`src/rtl/mode_pkg.sv`:
```
// Shared mode encodings for the key sequencer, mode muxes and HEX5 display.
// Also holds the default debounce period for a 50 MHz system clock.
package mode_pkg;

  typedef enum logic [1:0] {
    MODE_ARITH   = 2'd0,
    MODE_LOGIC   = 2'd1,
    MODE_COMPARE = 2'd2,
    MODE_MAGIC   = 2'd3
  } mode_t;

  localparam int DEBOUNCE_CYCLES_DEFAULT = 1_000_000;

  function automatic mode_t mode_step(
    input mode_t m,
    input logic  up
  );
    return up ? mode_t'(m + 2'd1) : mode_t'(m - 2'd1);
  endfunction

endpackage

```
`src/rtl/key_debounce.sv`:
```
// One push button: 2-flop synchroniser, stable-count debouncer, press edge.
// Output level is active-high; the press pulse fires on released->pressed.
module key_debounce
  import mode_pkg::*;
#(
  parameter int DEBOUNCE_CYCLES = DEBOUNCE_CYCLES_DEFAULT
) (
  input  logic CLK,
  input  logic RST,
  input  logic i_key_n,
  output logic o_level,
  output logic o_press
);

  localparam int CW = $clog2(DEBOUNCE_CYCLES);
  localparam logic [CW-1:0] LAST = CW'(DEBOUNCE_CYCLES - 1);

  logic [1:0]    r_sync;
  logic [CW-1:0] r_cnt;
  logic          r_d;
  logic          r_press;
  logic          w_s;
  logic          w_diff;
  logic          w_done;

  assign w_s    = ~r_sync[1];
  assign w_diff = w_s != r_d;
  assign w_done = w_diff && (r_cnt == LAST);

  // Bring the raw key into the clock domain; reset reads as released.
  always_ff @(posedge CLK or posedge RST) begin
    if (RST) r_sync <= 2'b11;
    else     r_sync <= {r_sync[0], i_key_n};
  end

  // Count stable disagreement; accept the new level after the full period.
  always_ff @(posedge CLK or posedge RST) begin
    if (RST) begin
      r_cnt   <= '0;
      r_d     <= 1'b0;
      r_press <= 1'b0;
    end else begin
      r_press <= w_done & ~r_d;
      if (!w_diff) begin
        r_cnt <= '0;
      end else if (w_done) begin
        r_cnt <= '0;
        r_d   <= ~r_d;
      end else begin
        r_cnt <= r_cnt + CW'(1);
      end
    end
  end

  assign o_level = r_d;
  assign o_press = r_press;

endmodule

```
`src/rtl/mode_key_sequencer.sv`:
```
// Debounced KEY[0]/KEY[1] step a registered 2-bit MODE up/down with wrap.
// MODE_STB pulses in exactly the cycles where MODE changes.
module mode_key_sequencer
  import mode_pkg::*;
#(
  parameter int DEBOUNCE_CYCLES = DEBOUNCE_CYCLES_DEFAULT
) (
  input  logic       CLK,
  input  logic       RST,
  input  logic [1:0] KEY,
  output logic [1:0] MODE,
  output logic       MODE_STB,
  output logic [1:0] KEY_PRESSED
);

  logic [1:0] w_level;
  logic [1:0] w_press;
  mode_t      r_mode;
  logic       r_stb;

  for (genvar i = 0; i < 2; i++) begin : g_key
    key_debounce #(
      .DEBOUNCE_CYCLES(DEBOUNCE_CYCLES)
    ) u_key (
      .CLK    (CLK),
      .RST    (RST),
      .i_key_n(KEY[i]),
      .o_level(w_level[i]),
      .o_press(w_press[i])
    );
  end

  // Single press steps the mode; simultaneous presses cancel out.
  always_ff @(posedge CLK or posedge RST) begin
    if (RST) begin
      r_mode <= MODE_ARITH;
      r_stb  <= 1'b0;
    end else begin
      r_stb <= w_press[0] ^ w_press[1];
      if (w_press[0] ^ w_press[1])
        r_mode <= mode_step(r_mode, w_press[0]);
    end
  end

  assign MODE        = r_mode;
  assign MODE_STB    = r_stb;
  assign KEY_PRESSED = w_level;

endmodule
```
`config.mk`:
```
export PLATFORM = ihp-sg13g2
export DESIGN_NAME = mode_key_sequencer
export DESIGN_NICKNAME = d
export VERILOG_FILES = /design/src/rtl/mode_pkg.sv /design/src/rtl/key_debounce.sv /design/src/rtl/mode_key_sequencer.sv
export SDC_FILE = /design/constraint.sdc
export NUM_CORES = 1
export LEC_CHECK = 0
export ABC_CLOCK_PERIOD_IN_PS = 1110
export BUFFER_PORTS_ARGS = -buffer_cell sg13g2_buf_4
export CAP_MARGIN = 20
export CORE_UTILIZATION = 45
export DETAILED_ROUTE_END_ITERATION = 7
export PLACE_DENSITY = 0.75
export SYNTH_ARGS = -nofsm -noshare
export SYNTH_HDL_FRONTEND = slang
export SYNTH_SLANG_ARGS = --single-unit
```
`constraint.sdc`:
```
create_clock -name CLK -period 1.11 [get_ports CLK]
set_input_delay 0.0555 -clock CLK [delete_from_list [all_inputs] [get_ports CLK]]
set_output_delay 0.0555 -clock CLK [all_outputs]
set_load 0.01 [all_outputs]
```
==> results of run 1 <==
## through the flow
stage	util [%]	total power, mW	cell area (um^2)	std cells	setup slack, ps
6_report	52.0	3.30	5080	302	32.3
5_1_grt	52.0	3.41	5080	302	-20.3
4_1_cts	50.9	3.32	4970	292	1.43
3_5_place_dp	48.9	2.63	4780	276	16.2
3_3_place_gp	48.9	2.62	4780	276	60.0
2_1_floorplan	-	2.59	4500	244	68.6
## routing by layer
layer,track usage (%),routed length (um)
Metal5,0,0
Metal4,0,103
Metal3,7.88,2680
Metal2,13.9,3550
## worst max-delay path: stages (launching register included)
cell      delay, ps
dfrbpq_1        240
and4_1          250
nand3_1         150
buf_1           110
or3_1           140
a21oi_1          70
## power breakdown
group	internal, mW	switching [mW]
clock	0.312	0.391
sequential	2.50	0.0108
combinational	0.0357	0.0528
total	2.85	0.455
## cell families (layout without fill, tap and decap cells)
group           after synthesis  after routing  synth area share (%)
xor+xnor                     29             29                  9.35
buf+inv                      21             79                  3.59
compound gates               30             30                  6.25
simple gates                111            111                  24.5
mux                           2              2                 0.806
flops                        51             51                  55.5
## Yosys cell counts (all sizes together)
library cell  count  area share (%)
nand2             9             1.5
o21ai            13             2.6
nand4            18             4.4
inv              14             1.7
nor2b             3            0.60
or3               9             2.5
nor4              4             1.2
and4              8             2.6
a22oi             1            0.24
nor2             31             5.0
a21oi            14             2.8
xnor2            12             3.9
dfrbpq           51              56
nor3              1            0.20
mux2              2            0.81
nand3            12             2.4
and3              7             2.0
or4               2            0.65
and2              7             1.5
xor2             17             5.5
buf               7             1.9
a21o              2            0.56
## path summary, 6_finish.rpt
| check | startpoint | end | slack [ps] |
|---|---|---|---|
| worst min-delay path | RST | g_key[0].u_key.r_cnt[4] | 80 |
| worst min register to register | g_key[0].u_key.r_sync[0] | g_key[0].u_key.r_sync[1] | 200 |
| worst max-delay path | g_key[0].u_key.r_cnt[7] | g_key[0].u_key.r_cnt[19] | 30 |
| min in group CLK | g_key[0].u_key.r_sync[0] | g_key[0].u_key.r_sync[1] | 200 |
| max in group asynchronous | RST | g_key[0].u_key.o_level | 670 |
| worst max register to register | g_key[0].u_key.r_cnt[7] | g_key[0].u_key.r_cnt[19] | 30 |
## layout make-up
class | count | area, um^2
fillers | 511 | 4690
repair buffers | 51 | 488
clock buffers | 9 | 131
multi-input cells | 172 | 1840
clock inverters | 5 | 27.2
inverters | 14 | 78.0
flip-flops and latches | 51 | 2510
## registers in the layout, indices dropped and copies added, names as in the netlist
signal / flops
g_key.u_key.r_cnt: 40
g_key.u_key.r_sync: 4
MODE: 2
MODE_STB: 1
g_key.u_key.o_level: 2
g_key.u_key.o_press: 2
## what timing repair did
| action | CTS | global route |
|---|---|---|
| setup buffers | 0 | 10 |
| endpoints found under the setup margin | 0 | 23 |
| hold endpoints to repair | 2 | 0 |
| hold buffers | 2 | 0 |
| gates resized for setup | 0 | 14 |
## cell usage in the layout, fill, tap and decap left out, types with 2 or more instances in the layout
cell type / synthesis / layout
inv_1: 14 / 18
and4_2: 1 / 2
mux2_1: 2 / 2
or3_1: 9 / 9
and4_1: 7 / 6
buf_1: 4 / 32
nand4_1: 18 / 18
dfrbpq_1: 51 / 43
and2_1: 6 / 6
nand2_1: 9 / 9
dlygate4sd3_1: 0 / 2
nor2_1: 31 / 31
a21oi_1: 14 / 14
xor2_1: 17 / 17
nor2b_1: 3 / 3
buf_4: 0 / 19
and3_1: 7 / 7
nor4_1: 3 / 3
buf_2: 1 / 6
dfrbpq_2: 0 / 8
or4_1: 2 / 2
xnor2_1: 12 / 12
nand3_1: 12 / 12
o21ai_1: 13 / 13
a21o_1: 2 / 2
==> run summary, run 1 <==
post-synth cell types = 27
die outline height = 135 um
initial antenna violation count = 0
TritonCTS Buffers = 9
Critical Path RT = 1220 ps
WL final = 6340 um
post-synthesis sequential area ratio = 55.5%
Routed WL per cell = 21.0 um
Reg2Reg Depth = 5
first-pass GRT wire length = 10900 um
Max-slew headroom = 87.8%
Mean Syn Cell Area = 18.4 um^2
final hold vios = 0
worst vdd ir = 4190 uV
Vias = 1881
GRT Resource Usage Total = 5.27%
H-tree levels = 3
worst slew pin tran = 307 ps
Syn Nets = 248
# IOs = 9
crit end category = flip-flop
initial core utilization = 46.1%
FP Rows = 26
max-fanout violation count = 0
Area Growth Syn to Fin = 12.9%
PD cells = 650 nW/um^2
latest clock arrival within the worst-skew pair = 230 ps
worst path arrival time = 1190 ps
final slew viol count = 0
grt ovf = 0
CP Launch Type = flip-flop
Synthesis Warnings = 1
clock slew at reported path FFs = 50 ps
setup TNS = 0 ps
1st-pass router iterations = 4
Hold Path Class = input pin to asynchronous set/reset pin
P_leak = 323 nW
die width = 135 um
Core ar. = 9770 um^2
status = finished clean
Worst Path Max Fanout = 5
CTS tree = done
Setup Viol. Count Final = 0
tap cell count = 0
proportion of layout cells with a drive suffix above 1 = 12.9%
Buffers on Ports = 8
drt drc = 0
root buf cell = buf_4
clock skew = 5.83 ps
antenna viol nets, final = 0
Yosys reg bits = 51
crit share post-route = 97.1%
CTS Buffer Depth = 2
vias in the first global route = 1906
largest net degree at the start of global routing = 9
Min Hold Slack = 84.9 ps
n_diodes = 0
vias per cell = 6.23
1st-iter DRT viols = 105
Post-DP HPWL = 4480 um
Max Cap Viol = 0
CTS sink cnt = 51
Peak Freq = 928 MHz
fin nets = 303
Die Area = 18200 um^2
Crit Path Class = flip-flop to flip-flop
Gate Count Post-Synth = 244
GPL Wtd Cong = 0.446
area of the mapped netlist = 4500 um^2
crit path time final = 1080 ps
Power figures use the tool's default switching activity.
==> run 2: changes to the inputs <==
--- a/config.mk
+++ b/config.mk
@@ -11,6 +11,7 @@
 export CORE_UTILIZATION = 45
 export DETAILED_ROUTE_END_ITERATION = 7
 export PLACE_DENSITY = 0.75
+export RECOVER_POWER = 50
 export SYNTH_ARGS = -nofsm -noshare
 export SYNTH_HDL_FRONTEND = slang
 export SYNTH_SLANG_ARGS = --single-unit
==> run summary, run 2 (synthesized netlist as in run 1, its figures left out) <==
first-pass GRT wire length = 10900 um
Max Cap Viol = 0
Reg area = 2510 um^2
crit end category = flip-flop
n_diodes = 0
Fillers = 514
initial antenna violation count = 0
Net Sw Frac = 13.9%
clock skew = 6.24 ps
clock power share = 21.4%
crit share post-route = 96.9%
worst slew pin tran = 308 ps
1st-pass router iterations = 4
vias in the first global route = 1906
CP Launch Type = flip-flop
hold path depth = 0
reg2reg end = g_key[0].u_key.r_cnt[19]
largest net degree at the start of global routing = 9
die width = 135 um
max-fanout violation count = 0
FF-to-FF Start = g_key[0].u_key.r_cnt[7]
H-tree levels = 3
commonest cells after routing, fill and taps aside = dfrbpq_1, buf_1, nor2_1, inv_1, nand4_1
CTS sink cnt = 51
latest clock arrival within the worst-skew pair = 230 ps
Logic pwr share = 2.5%
1st-iter DRT viols = 118
crit path time final = 1080 ps
Layout Utilization = 51.8%
GPL Wtd Cong = 0.446
drt drc = 0
multi-input logic area = 1840 um^2
Min Hold Slack = 197 ps
CP max stage cell = and4_1
Die Area = 18200 um^2
pre-CTS setup slack = 16.2 ps
worst vdd ir = 4190 uV
Hold Path Class = flip-flop to flip-flop
Reg2Reg Depth = 5
CTS Buffer Depth = 2
Post-DP HPWL = 4480 um
Worst Path Max Fanout = 5
final slew viol count = 0
Critical Path RT = 1230 ps
Routed WL per cell = 21.0 um
# IOs = 9
FP Rows = 26
PnR worst setup slack = 34.4 ps
Area Growth Syn to Fin = 12.4%
GRT Resource Usage Total = 5.27%
Hold Startpoint = g_key[0].u_key.r_sync[0]
Buffers on Ports = 8
leading cell type in the layout, fill and taps excluded = dfrbpq_1
final hold vios = 0
TritonCTS Buffers = 9
Top delay family on crit path = simple AND/OR/NAND/NOR gates
worst path bufs/invs = 1
FF-to-FF setup slack = 30 ps
Psw = 0.458 mW
status = finished clean
Vias = 1868
initial core utilization = 46.1%
max FFs per register = 40
Most flops, register = g_key.u_key.r_cnt
vias per cell = 6.19
Core ar. = 9770 um^2
Seq pwr share = 76.0%
WL final = 6350 um
worst path arrival time = 1190 ps
PD cells = 653 nW/um^2
P_leak = 322 nW
Setup Viol. Count Final = 0
antenna viol nets, final = 0
Int Power = 2.84 mW
critical-path cell list = and4_1, nand3_1, buf_1, or3_1, a21oi_1
worst hold endpoint = g_key[0].u_key.r_sync[1]
grt ovf = 0
Largest regs = g_key.u_key.r_cnt: 40 flops, g_key.u_key.r_sync: 4 flops
Peak Freq = 930 MHz
fin nets = 303
Max-slew headroom = 87.7%
Crit Path Class = flip-flop to flip-flop
tap cell count = 0
proportion of layout cells with a drive suffix above 1 = 10.9%
CTS tree = done
Max stage delay on crit path = 250 ps
root buf cell = buf_4
die outline height = 135 um
clock slew at reported path FFs = 50 ps
[run 2: changes by cell type in the layout (fill, tap and decap cells not counted)]
cell,delta
buf_8,-1
buf_2,-1
inv_2,-1
buf_4,-3
dlygate4sd2_1,+3
inv_1,+1
buf_1,+2
[run 2: repair_timing]
item	4_1_cts	5_1_grt
endpoints found under the setup margin	0	23
hold buffers	2	0
hold endpoints to repair	2	0
setup buffers	0	10
resized for setup	0	14
[run 2: worst max path at each step]
stage	depth (start not counted)	start	slack, ps	endpoint
detailed placement	5	g_key[0].u_key.r_cnt[2]	20	g_key[0].u_key.r_cnt[12]
CTS	5	g_key[0].u_key.r_cnt[2]	1	g_key[0].u_key.r_cnt[12]
global route	5	g_key[0].u_key.r_cnt[7]	-20	g_key[0].u_key.r_cnt[19]
floorplan	5	g_key[0].u_key.r_cnt[1]	70	g_key[0].u_key.r_cnt[14]
global placement	5	g_key[0].u_key.r_cnt[2]	60	g_key[0].u_key.o_level
finish	5	g_key[0].u_key.r_cnt[7]	30	g_key[0].u_key.r_cnt[19]
[run 2: power by group through the flow]
stage          combinational [mW]  sequential [mW]  clock (mW)
5_1_grt                    0.0950             2.51       0.807
3_3_place_gp               0.0826             2.54           0
2_1_floorplan              0.0431             2.54           0
3_5_place_dp               0.0834             2.54           0
6_report                   0.0834             2.51       0.708
4_1_cts                    0.0886             2.51       0.725
[run 2: per-stage QoR]
step	total power, mW	setup TNS [ps]	std cells	cell area [um^2]
2_1_floorplan	2.59	0	244	4500
3_3_place_gp	2.62	0	276	4780
3_5_place_dp	2.63	0	276	4780
4_1_cts	3.32	0	292	4970
5_1_grt	3.41	-66.8	302	5060
6_report	3.30	0	302	5060
[run 2: per-layer routing]
| layer | wire length, um | global-route usage, % | vias to the layer above |
|---|---|---|---|
| Metal1 | - | - | 1011 |
| Metal2 | 3590 | 13.9 | 843 |
| Metal4 | 80 | 0 | 0 |
| Metal3 | 2680 | 7.88 | 14 |
| Metal5 | 0 | 0 | - |
[run 2: layout make-up]
type / count / share of cell area (%)
flip-flops and latches: 51 / 49.7
inverters: 14 / 1.51
clock buffers: 9 / 2.58
clock inverters: 5 / 0.538
repair buffers: 51 / 9.29
multi-input cells: 172 / 36.4
==> run 3: changes to the inputs <==
--- a/config.mk
+++ b/config.mk
@@ -12,6 +12,7 @@
 export DETAILED_ROUTE_END_ITERATION = 7
 export PLACE_DENSITY = 0.75
 export RECOVER_POWER = 50
+export SETUP_SLACK_MARGIN = 0.2
 export SYNTH_ARGS = -nofsm -noshare
 export SYNTH_HDL_FRONTEND = slang
 export SYNTH_SLANG_ARGS = --single-unit
==> run summary, run 3 (synthesized netlist as in run 1, its figures left out) <==
dpl cells = 272
non-filler instance count after layout = 339
CTS sink cnt = 51
failing checks = setup timing
grt ovf = 0
CP Launch Type = flip-flop
Max Cap Viol = 0
H-tree levels = 3
antenna viol nets, final = 0
critical-path cell list = and4_2, buf_8, buf_16, and3_1, nand4_1, a21oi_1
worst path bufs/invs = 2
final slew viol count = 0
GRT Resource Usage Total = 5.95%
max-fanout violation count = 0
vias in the first global route = 2046
P_leak = 293 nW
root buf cell = buf_4
drt drc = 0
worst slew pin tran = 228 ps
CP max stage cell = and4_2
Die Area = 18200 um^2
Crit Path Class = flip-flop to flip-flop
Metal2 Wirelength = 4580 um
Post-DP HPWL = 4580 um
Layout Utilization = 58.5%
# IOs = 9
commonest cells after routing, fill and taps aside = buf_1, dfrbpq_1, nor2_1, dfrbpq_2, inv_1
GPL Wtd Cong = 0.447
PnR worst setup slack = -17.1 ps
Core ar. = 9770 um^2
PD cells = 589 nW/um^2
Critical Path RT = 1210 ps
clock slew at reported path FFs = 50 ps
crit path time final = 1130 ps
Min Hold Slack = 197 ps
worst path arrival time = 1230 ps
die width = 135 um
Max-slew headroom = 90.9%
Top delay family on crit path = simple AND/OR/NAND/NOR gates
CTS Buffer Depth = 2
Most flops, register = g_key.u_key.r_cnt
Power Total = 3.37 mW
setup TNS = -17.1 ps
die outline height = 135 um
final hold vios = 0
Area Growth Syn to Fin = 27.0%
max FFs per register = 40
Metal3 wire length = 3040 um
crit share post-route = 102%
Buffers on Ports = 8
initial core utilization = 46.1%
n_diodes = 0
proportion of layout cells with a drive suffix above 1 = 28.0%
Hold Path Class = flip-flop to flip-flop
worst vdd ir = 10700 uV
status = finished with violations
leading cell type in the layout, fill and taps excluded = buf_1
fin nets = 338
Largest regs = g_key.u_key.r_cnt: 40 flops, g_key.u_key.r_sync: 4 flops
FP Rows = 26
Max stage delay on crit path = 220 ps
Metal4 wire len = 294 um
CTS tree = done
Setup Viol. Count Final = 1
RSZ-0062 raised after global routing = true
vias per cell = 6.20
Vias = 2101
placed standard-cell area = 4760 um^2
TritonCTS Buffers = 9
initial antenna violation count = 0
Fillers = 488
Peak Freq = 887 MHz
largest net degree at the start of global routing = 9
clock skew = 10.4 ps
1st-pass router iterations = 4
Worst Path Max Fanout = 6
pre-CTS setup slack = 24.4 ps
latest clock arrival within the worst-skew pair = 240 ps
fin area = 5720 um^2
crit end category = flip-flop
1st-iter DRT viols = 125
WL final = 7930 um
Routed WL per cell = 23.4 um
first-pass GRT wire length = 12200 um
tap cell count = 0
[run 3: cell count changes in the layout (fill, tap and decap cells not counted), moves of 3 or more]
cell      previous run  this run
nor2_1              31        22
buf_8                0         5
nor4_2               1         4
nor2_2               0         9
nand2_2              0         3
a21oi_2              0        10
dfrbpq_2             8        22
buf_1               34        52
buf_16               0         3
a21oi_1             14         4
dfrbpq_1            43        29
nand2_1              9         6
buf_2                5        15
nor4_1               3         0
[run 3: power by group]
group / internal, mW / switching, mW
combinational: 0.0413 / 0.0652
sequential: 2.50 / 0.00948
clock: 0.333 / 0.414
[run 3: layout make-up]
class                      count  area [um^2]  share of cell area (%)
clock buffer                  11          145                    2.54
clock inverter                 5         27.2                   0.476
inverter                      14         76.2                    1.33
multi-input combinational    172         1980                    34.7
sequential                    51         2540                    44.4
timing repair buffer          86          945                    16.5
[run 3: repair_timing]
action | CTS | global route
cloned | 0 | 0
hold buffers | 2 | 0
resized for setup | 41 | 32
setup endpoints to repair | 34 | 44
setup buffers | 27 | 22
pin swaps | 22 | 24
endpoints found under the hold margin | 2 | 0
[run 3: final timing paths]
check / from / end / slack (ps) / cells past startpoint
worst max-delay path: g_key[0].u_key.r_cnt[0] / g_key[0].u_key.r_cnt[12] / -20 / 6
worst min-delay path: g_key[0].u_key.r_sync[0] / g_key[0].u_key.r_sync[1] / 200 / 0
worst max register to register: g_key[0].u_key.r_cnt[0] / g_key[0].u_key.r_cnt[12] / -20 / 6
worst min register to register: g_key[0].u_key.r_sync[0] / g_key[0].u_key.r_sync[1] / 200 / 0
max in group asynchronous: RST / g_key[1].u_key.r_sync[0] / 310 / 4
min in group asynchronous: RST / g_key[0].u_key.r_cnt[2] / 260 / 2
[run 3: worst register-to-register path, stage delays in order, from the launching register on]
cell,delay [ps]
dfrbpq_2,200
and4_2,220
buf_8,90
buf_16,70
and3_1,140
nand4_1,150
a21oi_1,120
[run 3: metal layers]
layer   track usage, %  share of wire, %
Metal3            8.29                38
Metal2            16.2                58
Metal5               0              0.21
Metal4           0.259               3.7
